$ cat src/rtl/bus_arbiter4way16_if.sv
// Request/grant and data bus between four requesters and the round-robin arbiter.
// master = requester side, slave = arbiter side.
interface bus_arbiter4way16_if;
    logic [3:0]  REQ;
    logic [15:0] A;
    logic [15:0] B;
    logic [15:0] C;
    logic [15:0] D;
    logic [3:0]  GNT;
    logic [1:0]  SEL;
    logic [15:0] Y;
    logic        VALID;

    modport master (
        output REQ, A, B, C, D,
        input  GNT, SEL, Y, VALID
    );

    modport slave (
        input  REQ, A, B, C, D,
        output GNT, SEL, Y, VALID
    );
endinterface

$ cat src/rtl/bus_arbiter4way16.sv
// Four-way round-robin arbiter driving a MUX4WAY16 select and a registered 16-bit output.
// Optional hold-limit rotation is enabled by defining ARB_TIMEOUT_EN.
//
// Handshake: REQ[i] is held high by requester i for as long as it wants the bus;
// GNT is one-hot for the owner (registered), and every cycle the owner's REQ is
// high during a granted cycle its word is captured into Y with VALID high on the
// following cycle. Dropping REQ releases the bus on the next edge.
module bus_arbiter4way16 #(
    parameter int unsigned MAX_HOLD = 8
) (
    input  logic              CLK,
    input  logic              RESET,
    bus_arbiter4way16_if.slave bus,
    output logic              state_dbg
);

    typedef enum logic {
        IDLE  = 1'b0,
        GRANT = 1'b1
    } state_t;

    if (MAX_HOLD < 1 || MAX_HOLD > 255) begin : g_bad_max_hold
        $error("MAX_HOLD must be in 1..255");
    end

    state_t      state_q, state_n;
    logic [3:0]  gnt_q, gnt_n;
    logic [1:0]  sel_q, sel_n;
    logic [1:0]  last_q, last_n;
    logic [15:0] y_q;
    logic        valid_q;
    logic [15:0] mux_word;
    logic        owner_req;
    logic [3:0]  others;
    logic        force_rot;
    logic [2:0]  pick_idle;
    logic [2:0]  pick_hand;

`ifdef ARB_TIMEOUT_EN
    localparam logic [7:0] HOLD_LIMIT = 8'(MAX_HOLD - 1);
    logic [7:0]  hold_q, hold_n;
`endif

    function automatic logic [3:0] onehot(input logic [1:0] idx);
        return 4'b0001 << idx;
    endfunction

    // Returns {found, index}; scans from last+1 around to last itself.
    function automatic logic [2:0] rr_pick(input logic [3:0] req, input logic [1:0] last);
        logic       found;
        logic [1:0] idx;
        logic [1:0] j;
        found = 1'b0;
        idx   = 2'd0;
        for (int i = 1; i <= 4; i++) begin
            j = last + 2'(i);
            if (!found && req[j]) begin
                found = 1'b1;
                idx   = j;
            end
        end
        return {found, idx};
    endfunction

    // MUX4WAY16 steered by the registered select.
    always_comb begin
        mux_word = bus.A;
        case (sel_q)
            2'd0: mux_word = bus.A;
            2'd1: mux_word = bus.B;
            2'd2: mux_word = bus.C;
            2'd3: mux_word = bus.D;
            default: mux_word = bus.A;
        endcase
    end

    assign owner_req = bus.REQ[sel_q];
    assign others    = bus.REQ & ~onehot(sel_q);
    assign pick_idle = rr_pick(bus.REQ, last_q);
    assign pick_hand = rr_pick(others, sel_q);

    always_comb begin
        state_n   = state_q;
        gnt_n     = gnt_q;
        sel_n     = sel_q;
        last_n    = last_q;
        force_rot = 1'b0;
`ifdef ARB_TIMEOUT_EN
        hold_n    = hold_q;
        force_rot = (hold_q == HOLD_LIMIT) && (others != 4'b0000);
`endif
        case (state_q)
            IDLE: begin
                if (bus.REQ != 4'b0000) begin
                    state_n = GRANT;
                    gnt_n   = onehot(pick_idle[1:0]);
                    sel_n   = pick_idle[1:0];
`ifdef ARB_TIMEOUT_EN
                    hold_n  = 8'd0;
`endif
                end
            end
            GRANT: begin
                if (owner_req && !force_rot) begin
`ifdef ARB_TIMEOUT_EN
                    // Reaching the limit with nobody waiting just restarts the count.
                    hold_n = (hold_q == HOLD_LIMIT) ? 8'd0 : hold_q + 8'd1;
`endif
                end else begin
                    // Release or forced rotation: the current owner is never re-picked here.
                    last_n = sel_q;
`ifdef ARB_TIMEOUT_EN
                    hold_n = 8'd0;
`endif
                    if (pick_hand[2]) begin
                        gnt_n = onehot(pick_hand[1:0]);
                        sel_n = pick_hand[1:0];
                    end else begin
                        state_n = IDLE;
                        gnt_n   = 4'b0000;
                    end
                end
            end
            default: begin
                state_n = IDLE;
                gnt_n   = 4'b0000;
            end
        endcase
    end

    always_ff @(posedge CLK or posedge RESET) begin
        if (RESET) begin
            state_q <= IDLE;
            gnt_q   <= 4'b0000;
            sel_q   <= 2'd0;
            last_q  <= 2'd3;
            y_q     <= 16'h0000;
            valid_q <= 1'b0;
`ifdef ARB_TIMEOUT_EN
            hold_q  <= 8'd0;
`endif
        end else begin
            state_q <= state_n;
            gnt_q   <= gnt_n;
            sel_q   <= sel_n;
            last_q  <= last_n;
`ifdef ARB_TIMEOUT_EN
            hold_q  <= hold_n;
`endif
            // Capture uses the pre-edge owner, so VALID trails GNT by one cycle.
            if (state_q == GRANT && owner_req) begin
                y_q     <= mux_word;
                valid_q <= 1'b1;
            end else begin
                valid_q <= 1'b0;
            end
        end
    end

    assign bus.GNT   = gnt_q;
    assign bus.SEL   = sel_q;
    assign bus.Y     = y_q;
    assign bus.VALID = valid_q;
    assign state_dbg = (state_q == GRANT);

endmodule
$ cat src/flat_wrapper.sv
// flat-port wrapper written by rule: the top's interface ports become plain ports
module bus_arbiter4way16_flat 
#(
    parameter int unsigned MAX_HOLD = 8
)
  (CLK, RESET, state_dbg, bus_REQ, bus_A, bus_B, bus_C, bus_D, bus_GNT, bus_SEL, bus_Y, bus_VALID);
  bus_arbiter4way16_if bus_i ();
  input  logic CLK;
  input  logic RESET;
  output logic state_dbg;
  input wire logic [$bits(bus_i.REQ)-1:0] bus_REQ;
  input wire logic [$bits(bus_i.A)-1:0] bus_A;
  input wire logic [$bits(bus_i.B)-1:0] bus_B;
  input wire logic [$bits(bus_i.C)-1:0] bus_C;
  input wire logic [$bits(bus_i.D)-1:0] bus_D;
  output wire logic [$bits(bus_i.GNT)-1:0] bus_GNT;
  output wire logic [$bits(bus_i.SEL)-1:0] bus_SEL;
  output wire logic [$bits(bus_i.Y)-1:0] bus_Y;
  output wire logic [$bits(bus_i.VALID)-1:0] bus_VALID;
  assign bus_i.REQ = bus_REQ;
  assign bus_i.A = bus_A;
  assign bus_i.B = bus_B;
  assign bus_i.C = bus_C;
  assign bus_i.D = bus_D;
  assign bus_GNT = bus_i.GNT;
  assign bus_SEL = bus_i.SEL;
  assign bus_Y = bus_i.Y;
  assign bus_VALID = bus_i.VALID;
  bus_arbiter4way16 #(.MAX_HOLD(MAX_HOLD)) u_core (.CLK(CLK), .RESET(RESET), .bus(bus_i), .state_dbg(state_dbg));
endmodule
$ cat config.mk
export PLATFORM = asap7
export DESIGN_NAME = bus_arbiter4way16_flat
export DESIGN_NICKNAME = d
export VERILOG_FILES = /design/src/rtl/bus_arbiter4way16_if.sv /design/src/rtl/bus_arbiter4way16.sv /design/src/flat_wrapper.sv
export SDC_FILE = /design/constraint.sdc
export NUM_CORES = 1
export LEC_CHECK = 0
export BUFFER_PORTS_ARGS = -buffer_cell BUFx4_ASAP7_75t_R
export CAP_MARGIN = 20
export CORE_MARGIN = 1
export CORE_UTILIZATION = 38
export CORNER = BC
export DETAILED_ROUTE_END_ITERATION = 10
export GPL_TIMING_DRIVEN = 1
export PLACE_DENSITY_LB_ADDON = 0.2
export SETUP_SLACK_MARGIN = 2.0
export SKIP_CTS_REPAIR_TIMING = 1
export SYNTH_ARGS = -nofsm -noshare
export SYNTH_HDL_FRONTEND = slang
export SYNTH_SLANG_ARGS = --single-unit
$ cat constraint.sdc
# times in ps, capacitances in fF
create_clock -name CLK -period 320 [get_ports CLK]
set_clock_uncertainty 5 [all_clocks]
set_input_delay 80 -clock CLK [delete_from_list [all_inputs] [get_ports CLK]]
set_output_delay 80 -clock CLK [all_outputs]
set_load 2 [all_outputs]
==> results of run 1 <==
worst min-delay path by stage:
stage	to	from	slack [ps]	cells past startpoint
after global placement	u_core.bus.Y[9]	u_core.bus.Y[9]	43	2
after CTS	u_core.bus.Y[9]	u_core.bus.Y[9]	44	2
after global routing	u_core.bus.Y[9]	u_core.bus.Y[9]	45	2
after floorplan	u_core.bus.GNT[1]	u_core.bus.GNT[1]	42	2
final	u_core.bus.Y[9]	u_core.bus.Y[9]	44	2
after detailed placement	u_core.bus.Y[9]	u_core.bus.Y[9]	43	2
where the power goes:
group / switching (mW) / total (mW) / internal [mW]
Combinational: 0.376 / 0.861 / 0.484
Clock: 0.0361 / 0.0631 / 0.0270
Sequential: 0.0475 / 0.270 / 0.222
Yosys cell counts (2+ instances only):
library cell | count | area share, %
AOI21x1 | 6 | 2.2
BUFx6f | 2 | 0.93
DFFASRHQNx1 | 26 | 32
OR3x1 | 3 | 0.84
OA21x2 | 7 | 2.3
AO32x1 | 3 | 1.1
OR2x2 | 21 | 5.9
OA211x2 | 17 | 6.4
AOI211x1 | 2 | 1.1
OR4x1 | 2 | 0.65
OAI21x1 | 5 | 1.9
INVx1 | 28 | 3.9
BUFx2 | 16 | 3.7
NAND2x1 | 9 | 2.5
AND2x2 | 38 | 11
AO21x2 | 14 | 4.6
AO21x1 | 44 | 12
NOR2x1 | 4 | 1.1
INVx2 | 2 | 0.37
OA31x2 | 2 | 1.4
area by class of cell:
cell class              count  area share [%]
flip-flops and latches     26            23.1
multi-input cells         183            42.1
tie cells                  26            2.67
well taps                  66            4.51
inverters                  31            3.35
clock buffers               4           0.923
repair buffers             98            23.3
cells in the final DEF (no fill, tap or decap):
cell type	Yosys	layout
AO32x1	3	3
AOI211x1	2	2
OR5x1	1	1
OR2x2	21	21
AO21x2	14	14
BUFx2	16	3
INVx1	28	28
AO21x1	44	44
OA211x2	17	17
AND4x1	1	1
DFFASRHQNx1	26	26
TIEHIx1	1	26
NOR2x1	4	4
NAND2x2	1	1
OA31x2	2	2
OA22x2	1	1
AND5x1	1	1
BUFx8	0	1
INVx2	2	2
OR4x1	2	2
OAI21x1	5	5
AOI21x1	6	6
OA222x2	1	1
OA21x2	7	7
OR3x1	3	3
BUFx3	1	5
AND2x2	38	38
INVx4	1	1
NAND2x1	9	9
BUFx4	0	93
cells by family after synthesis:
family,count (synthesis)
AOI/OAI and AO/OA,102
and+or+nand+nor,81
DFF,26
other,1
buffers and inverters,52
flip-flops by register name (all words and copies together), names as in the netlist:
name and count:
u_core.bus.Y 16, u_core.bus.SEL 2, u_core.bus.VALID 1, u_core.bus.GNT 4
u_core.state_dbg 1, u_core.last_q 2
routing by layer:
metal / routed length [µm] / track usage [%] / vias up / part of all wire (%)
M3: 305 / 12.2 / 187 / 41
M6: 0 / 0 / 0 / 0
M1: - / - / 1066 / -
M7: 0 / 0 / - / 0
M5: 56 / 3.45 / 0 / 7.6
M2: 281 / 17.4 / 1332 / 38
M4: 94 / 2.86 / 55 / 13
stage by stage:
| step | hold slack (ps) | utilization (%) | power [mW] |
|---|---|---|---|
| global placement | 43.0 | 52.6 | 1.13 |
| CTS | 44.0 | 53.1 | 1.20 |
| floorplan | 41.5 | - | 0.998 |
| finish | 43.6 | 53.1 | 1.19 |
| detailed placement | 43.4 | 52.6 | 1.14 |
| global route | 45.1 | 53.1 | 1.24 |
worst register-to-register path: cells and delay by family, from the launching register on:
| kind | cells | stage delay [ps] |
|---|---|---|
| AOI/OAI and AO/OA | 4 | 102 |
| buffers and inverters | 1 | 28 |
| DFF | 1 | 78 |
| and+or+nand+nor | 2 | 65 |
==> flow_summary.ini, run 1 <==
[grt]
grt_use_total_pct = 7.24
grt_pass1_wl_um = 1170
grt_pass1_vias = 2482
grt_max_degree = 36
gr-total-overflow = 0

[timing]
fin_tns_setup_ps = 0
slew_violations = 0
setup_viol = 0
tightest_slew_ps = 162
finalCriticalPeriod_ps = 290
max_freq_mhz = 3450
finalHoldViolCount = 0
maxSlewHeadroom_pct = 49.4
setup_ws_ps = 30.4
rsz0062_at_grt = no
post-route-period-util_pct = 90.5

[layout]
drive_above_1_share_pct = 56.3
fin_nets = 439
register_area_um2 = 9.86
fin_area_um2 = 42.6
multi_input_area_um2 = 18.0
fin_cells = 434
antenna_cells = 0
fillers = 456
syn_to_final_growth_pct = 36.6

[clock_tree]
root_buffer = BUFx2
cts_tree = built
cts_buffers = 3
htree_levels = 1
clk_pin_slew_ps = 31
ctsLongestPathBuffers = 2
cts.sinks = 26
clkLatencyLatePin_ps = 37

[floorplanning]
die_w_um = 11.1
core-area_um2 = 80.4
dieArea_um2 = 122
fp-row-count = 33
die_h_um = 11.1
io_pins = 94
start_util_pct = 38.9

[worst_setup_path]
crit_arrival_ps = 205
path_buf_inv = 3
critPathTopFamily = buffers and inverters
worstSetupStartpointType = flip-flop
r2r-start = u_core.bus.SEL[1]
required_ps = 235
end_kind = primary output
crit_cells = 3
critPathMaxFanout = 35
critPathMaxStageDelay_ps = 78
cp_cell_sequence = INVx2, BUFx3, BUFx4
crit_type = reg2out
crit_start = u_core.bus.SEL[1]
cp_slowest_cell = DFFASRHQNx1
worst-r2r-setup-slack_ps = 40
r2r_cells = 7
timing.critical_path.to = bus_SEL[1]
r2r-end = u_core.bus.Y[4]

[place]
routabilityCongestion = 0.574
dp_cells = 430
dpl_cell_area_um2 = 42.2
preCtsSetupSlack_ps = 33.7
hpwlAfterDp_um = 612
port_buffers = 93

[drt]
viasPerCell = 6.08
drt-wirelength-per-cell_um = 1.70
drc_errors = 0
vias = 2640
ant_nets = 0
initialDrtViolationCount = 38
firstDrtPassIters = 3
drt_wl_total_um = 737

[min_path]
min_path_type = reg2reg

[synth]
synth_comb_area_leader = compound AO/OA/AOI/OAI gates
ys_seq_elements = 26
syn_avg_cell_area_um2 = 0.119
syn_area_um2 = 31.2
ys_seq_area_share_pct = 31.6
synth_xor_area_share_pct = 0
ys_types = 31
synth-simple-area-share_pct = 23.2
yosys_warnings = 1
synthAdderAreaFrac_pct = 0
synth-compound-area-share_pct = 34.3
synthFlopType = DFFASRHQNx1
synth-async-reset-ratio_pct = 100
synth_cells = 262

[status]
status = finished, final reports clean

[power_and_ir_drop]
powerDensity_nw_per_um2 = 28000
vdd_drop_max_v = 0.00627
p_leak_nw = 24.4

[job]
drv_cap = 0
Note: power is estimated with default switching activity, not from simulation.
==> inputs of run 2 (changes only) <==
--- a/config.mk
+++ b/config.mk
@@ -5,11 +5,12 @@
 export SDC_FILE = /design/constraint.sdc
 export NUM_CORES = 1
 export LEC_CHECK = 0
-export BUFFER_PORTS_ARGS = -buffer_cell BUFx4_ASAP7_75t_R
+export BUFFER_PORTS_ARGS = -buffer_cell BUFx3_ASAP7_75t_R
 export CAP_MARGIN = 20
 export CORE_MARGIN = 1
 export CORE_UTILIZATION = 38
 export CORNER = BC
+export CTS_BUF_LIST = BUFx4_ASAP7_75t_R BUFx8_ASAP7_75t_R BUFx16f_ASAP7_75t_R
 export DETAILED_ROUTE_END_ITERATION = 10
 export GPL_TIMING_DRIVEN = 1
 export PLACE_DENSITY_LB_ADDON = 0.2
==> flow_summary.ini, run 2 (synthesized netlist as in run 1, its figures left out) <==
[clock_tree]
cts_tree = built
root_buffer = BUFx4
clk_pin_slew_ps = 19
clkLatencyLatePin_ps = 39
cts_buffers = 3
htree_levels = 1
ctsLongestPathBuffers = 2
cts.sinks = 26

[layout]
largest_register_ffs = 16
final_common_cell = BUFx3
syn_to_final_growth_pct = 31.9
fin_nets = 439
antenna_cells = 0
drive_above_1_share_pct = 56.1
final_cell_mix = 98 x BUFx3, 44 x AO21x1, 38 x AND2x2
final_util_pct = 51.3

[drt]
initialDrtViolationCount = 28
wl_m4_um = 85
drt_wl_total_um = 723
drt-wirelength-per-cell_um = 1.67
dr_wl_m3_um = 298
viasPerCell = 6.08
firstDrtPassIters = 3
vias = 2631
drc_errors = 0
drt-m2-wl_um = 280
ant_nets = 0

[floorplanning]
start_util_pct = 38.9
fp-row-count = 33
die_w_um = 11.1
io_pins = 94
core-area_um2 = 80.4
dieArea_um2 = 122
die_h_um = 11.1

[worst_setup_path]
critPathTopFamily = buffers and inverters
required_ps = 235
end_kind = primary output
crit_type = reg2out
cp_slowest_cell = DFFASRHQNx1
cp_cell_sequence = INVx1, BUFx3, BUFx3
crit_path_frequent_cell = BUFx3
critPathMaxFanout = 17
r2r-start = u_core.bus.SEL[1]
worstSetupStartpointType = flip-flop
critPathMaxStageDelay_ps = 74
crit_arrival_ps = 200
path_buf_inv = 3
crit_start = u_core.bus.SEL[0]

[timing]
tightest_slew_ps = 158
fin_tns_setup_ps = 0
max_freq_mhz = 3510
setup_ws_ps = 35.3
setup_viol = 0
rsz0062_at_grt = no
holdWs_ps = 43.6
maxSlewHeadroom_pct = 50.6
post-route-period-util_pct = 89.0
finalHoldViolCount = 0
slew_violations = 0
finalCriticalPeriod_ps = 285

[power_and_ir_drop]
vdd_drop_max_v = 0.00598
power_mw = 1.17
powerDensity_nw_per_um2 = 28300
p_leak_nw = 23.4

[grt]
grt_use_m2_pct = 17.6
top_usage_layer = M2
grt_use_total_pct = 7.23
gr-total-overflow = 0
grt_pass1_vias = 2468
m3_usage_pct = 12.1
grt_use_m4_pct = 2.69
grt_max_degree = 36
grt_pass1_wl_um = 1160

[place]
routabilityCongestion = 0.567
hpwlAfterDp_um = 598
port_buffers = 93
preCtsSetupSlack_ps = 39.6

[min_path]
min_path_type = reg2reg
hp-start = u_core.bus.Y[9]

[status]
status = finished, final reports clean

[job]
drv_cap = 0
[run 2: changes by cell type in the layout (fill, tap and decap cells not counted), sizes merged]
| cell | change |
|---|---|
| BUF | -1 |
[run 2: metal layers]
layer / up-vias / part of all wire (%)
M3: 186 / 41
M2: 1324 / 39
M6: 0 / 0
M4: 56 / 12
M1: 1065 / -
M5: 0 / 8.2
M7: - / 0
[run 2: final cells by class]
type,instances,area [µm²]
tie,26,1.14
sequential,26,9.86
clock buffer,3,0.306
fill,475,39.2
timing repair buffer,98,8.57
inverter,31,1.43
multi-input combinational,183,18.0
tap,66,1.92
[run 2: report_power, final]
group | total (mW) | internal, mW | switching [mW] | leakage (nW)
logic | 0.840 | 0.464 | 0.376 | 20.1
clock network | 0.0571 | 0.0228 | 0.0343 | 0.228
registers | 0.270 | 0.223 | 0.0478 | 3.04
total | 1.17 | 0.709 | 0.458 | 23.4
[run 2: worst register-to-register path: cells and delay by family (launching register included)]
| family | cells | stage delay, ps |
|---|---|---|
| DFF | 1 | 65 |
| AOI/OAI and AO/OA | 4 | 100 |
| buffers and inverters | 1 | 26 |
| and+or+nand+nor | 2 | 61 |
[run 2: final timing paths]
kind	end	slack (ps)	cells after the start
min in group asynchronous	u_core.bus.GNT[2]	70	2
max	bus_SEL[0]	35	3
min reg2reg	u_core.bus.Y[9]	44	2
max reg2reg	u_core.bus.Y[1]	60	7
max in group asynchronous	u_core.last_q[1]	186	2
min	u_core.bus.Y[9]	44	2
[run 2: per-stage QoR]
stage | area, µm² | cells
2_1_floorplan | 32.3 | 287
3_3_place_gp | 40.9 | 430
3_5_place_dp | 40.9 | 430
4_1_cts | 41.2 | 433
5_1_grt | 41.2 | 433
6_report | 41.2 | 433
==> inputs of run 3 (changes only) <==
--- a/config.mk
+++ b/config.mk
@@ -12,7 +12,7 @@
 export CORNER = BC
 export CTS_BUF_LIST = BUFx4_ASAP7_75t_R BUFx8_ASAP7_75t_R BUFx16f_ASAP7_75t_R
 export DETAILED_ROUTE_END_ITERATION = 10
-export GPL_TIMING_DRIVEN = 1
+export GPL_TIMING_DRIVEN = 0
 export PLACE_DENSITY_LB_ADDON = 0.2
 export SETUP_SLACK_MARGIN = 2.0
 export SKIP_CTS_REPAIR_TIMING = 1
==> flow_summary.ini, run 3 (synthesized netlist as in run 1, its figures left out) <==
[clock_tree]
clkLatencyLatePin_ps = 40
root_buffer = BUFx4
cts_buffers = 3
clk_pin_slew_ps = 19
htree_levels = 1
cts.sinks = 26
cts_tree = built
ctsLongestPathBuffers = 2

[worst_setup_path]
r2r-start = u_core.bus.SEL[1]
crit_arrival_ps = 193
critPathMaxFanout = 10
end_kind = primary output
crit_type = reg2out
worst-r2r-setup-slack_ps = 97
r2r_cells = 8
r2r-end = u_core.bus.Y[4]
worstSetupStartpointType = flip-flop
required_ps = 235

[place]
routabilityCongestion = 0.559
hpwlAfterDp_um = 628
dpl_cell_area_um2 = 42.2
port_buffers = 91

[min_path]
min_path_type = reg2reg
hp-start = u_core.bus.GNT[3]
min_path_cells = 2
hold_end = u_core.bus.GNT[3]

[power_and_ir_drop]
p_leak_nw = 24.4
power_mw = 1.23
powerDensity_nw_per_um2 = 28900
vdd_drop_max_v = 0.00540

[drt]
ant_nets = 0
initialDrtViolationCount = 61
drt-wirelength-per-cell_um = 1.66
drc_errors = 0
firstDrtPassIters = 4
viasPerCell = 6.02
vias = 2693
drt_wl_total_um = 744

[layout]
final_util_pct = 52.9
drive_above_1_share_pct = 57.7
fin_area_um2 = 42.5
final_cell_mix = 92 x BUFx3, 44 x AO21x1, 38 x AND2x2
syn_to_final_growth_pct = 36.2
largest_register_ffs = 16
final_common_cell = BUFx3
fin_nets = 453
antenna_cells = 0

[timing]
post-route-period-util_pct = 86.7
setup_viol = 0
max_freq_mhz = 3600
slew_violations = 0
fin_tns_setup_ps = 0
holdWs_ps = 43.1
finalHoldViolCount = 0
rsz0062_at_grt = no
tightest_slew_ps = 163
maxSlewHeadroom_pct = 49.2
finalCriticalPeriod_ps = 278

[floorplanning]
core-area_um2 = 80.4
die_h_um = 11.1
start_util_pct = 38.9
io_pins = 94
die_w_um = 11.1
fp-row-count = 33
dieArea_um2 = 122

[status]
status = finished, final reports clean

[grt]
grt_pass1_vias = 2569
grt_max_degree = 27
gr-total-overflow = 0
grt_pass1_wl_um = 1190
grt_use_total_pct = 7.45

[job]
drv_cap = 0
run 3: changes by cell type in the layout (fill, tap and decap cells not counted), sizes merged:
cell,change
BUF,+14
run 3: metal layers:
| layer | part of all wire (%) | up-vias | wire length [µm] | global-route usage, % |
|---|---|---|---|---|
| M2 | 41 | 1389 | 305 | 17.6 |
| M4 | 7.9 | 58 | 59 | 2.17 |
| M3 | 41 | 153 | 302 | 12.8 |
| M5 | 10 | 0 | 76 | 4.51 |
| M1 | - | 1093 | - | - |
| M7 | 0 | - | 0 | 0 |
| M6 | 0 | 0 | 0 | 0 |
run 3: where the power goes:
part / internal (mW) / switching, mW
clock network: 0.0228 / 0.0351
registers: 0.223 / 0.0280
logic: 0.509 / 0.411
total: 0.755 / 0.474
run 3: worst max-delay path, cell delays in order (launching register included):
cell and delay (ps):
DFFASRHQNx1 46, BUFx6f 19, INVx2 14, BUFx2 26
BUFx2 27, BUFx3 18
run 3: layout make-up:
type	instances	area [µm²]
multi-input combinational	183	18.0
inverter	31	1.43
clock buffer	3	0.306
tap	66	1.92
buffer	21	1.92
sequential	26	9.86
tie	26	1.14
fill	509	37.8
timing repair buffer	91	7.96
run 3: how the worst max path moves through the flow:
| stage | start | endpoint | cells past startpoint |
|---|---|---|---|
| final | u_core.bus.SEL[1] | bus_SEL[1] | 5 |
| after CTS | u_core.bus.SEL[1] | bus_SEL[1] | 5 |
| after global routing | u_core.bus.SEL[1] | bus_SEL[1] | 5 |
| after detailed placement | bus_REQ[1] | u_core.bus.Y[14] | 8 |
| after floorplan | bus_REQ[3] | u_core.bus.Y[0] | 8 |
| after global placement | bus_REQ[1] | u_core.bus.Y[14] | 8 |
run 3: per-stage QoR:
| stage | instances | setup slack (ps) |
|---|---|---|
| floorplan | 287 | 79.9 |
| global placement | 444 | 63.1 |
| detailed placement | 444 | 61.9 |
| CTS | 447 | 43.0 |
| global route | 447 | 34.7 |
| finish | 447 | 42.4 |
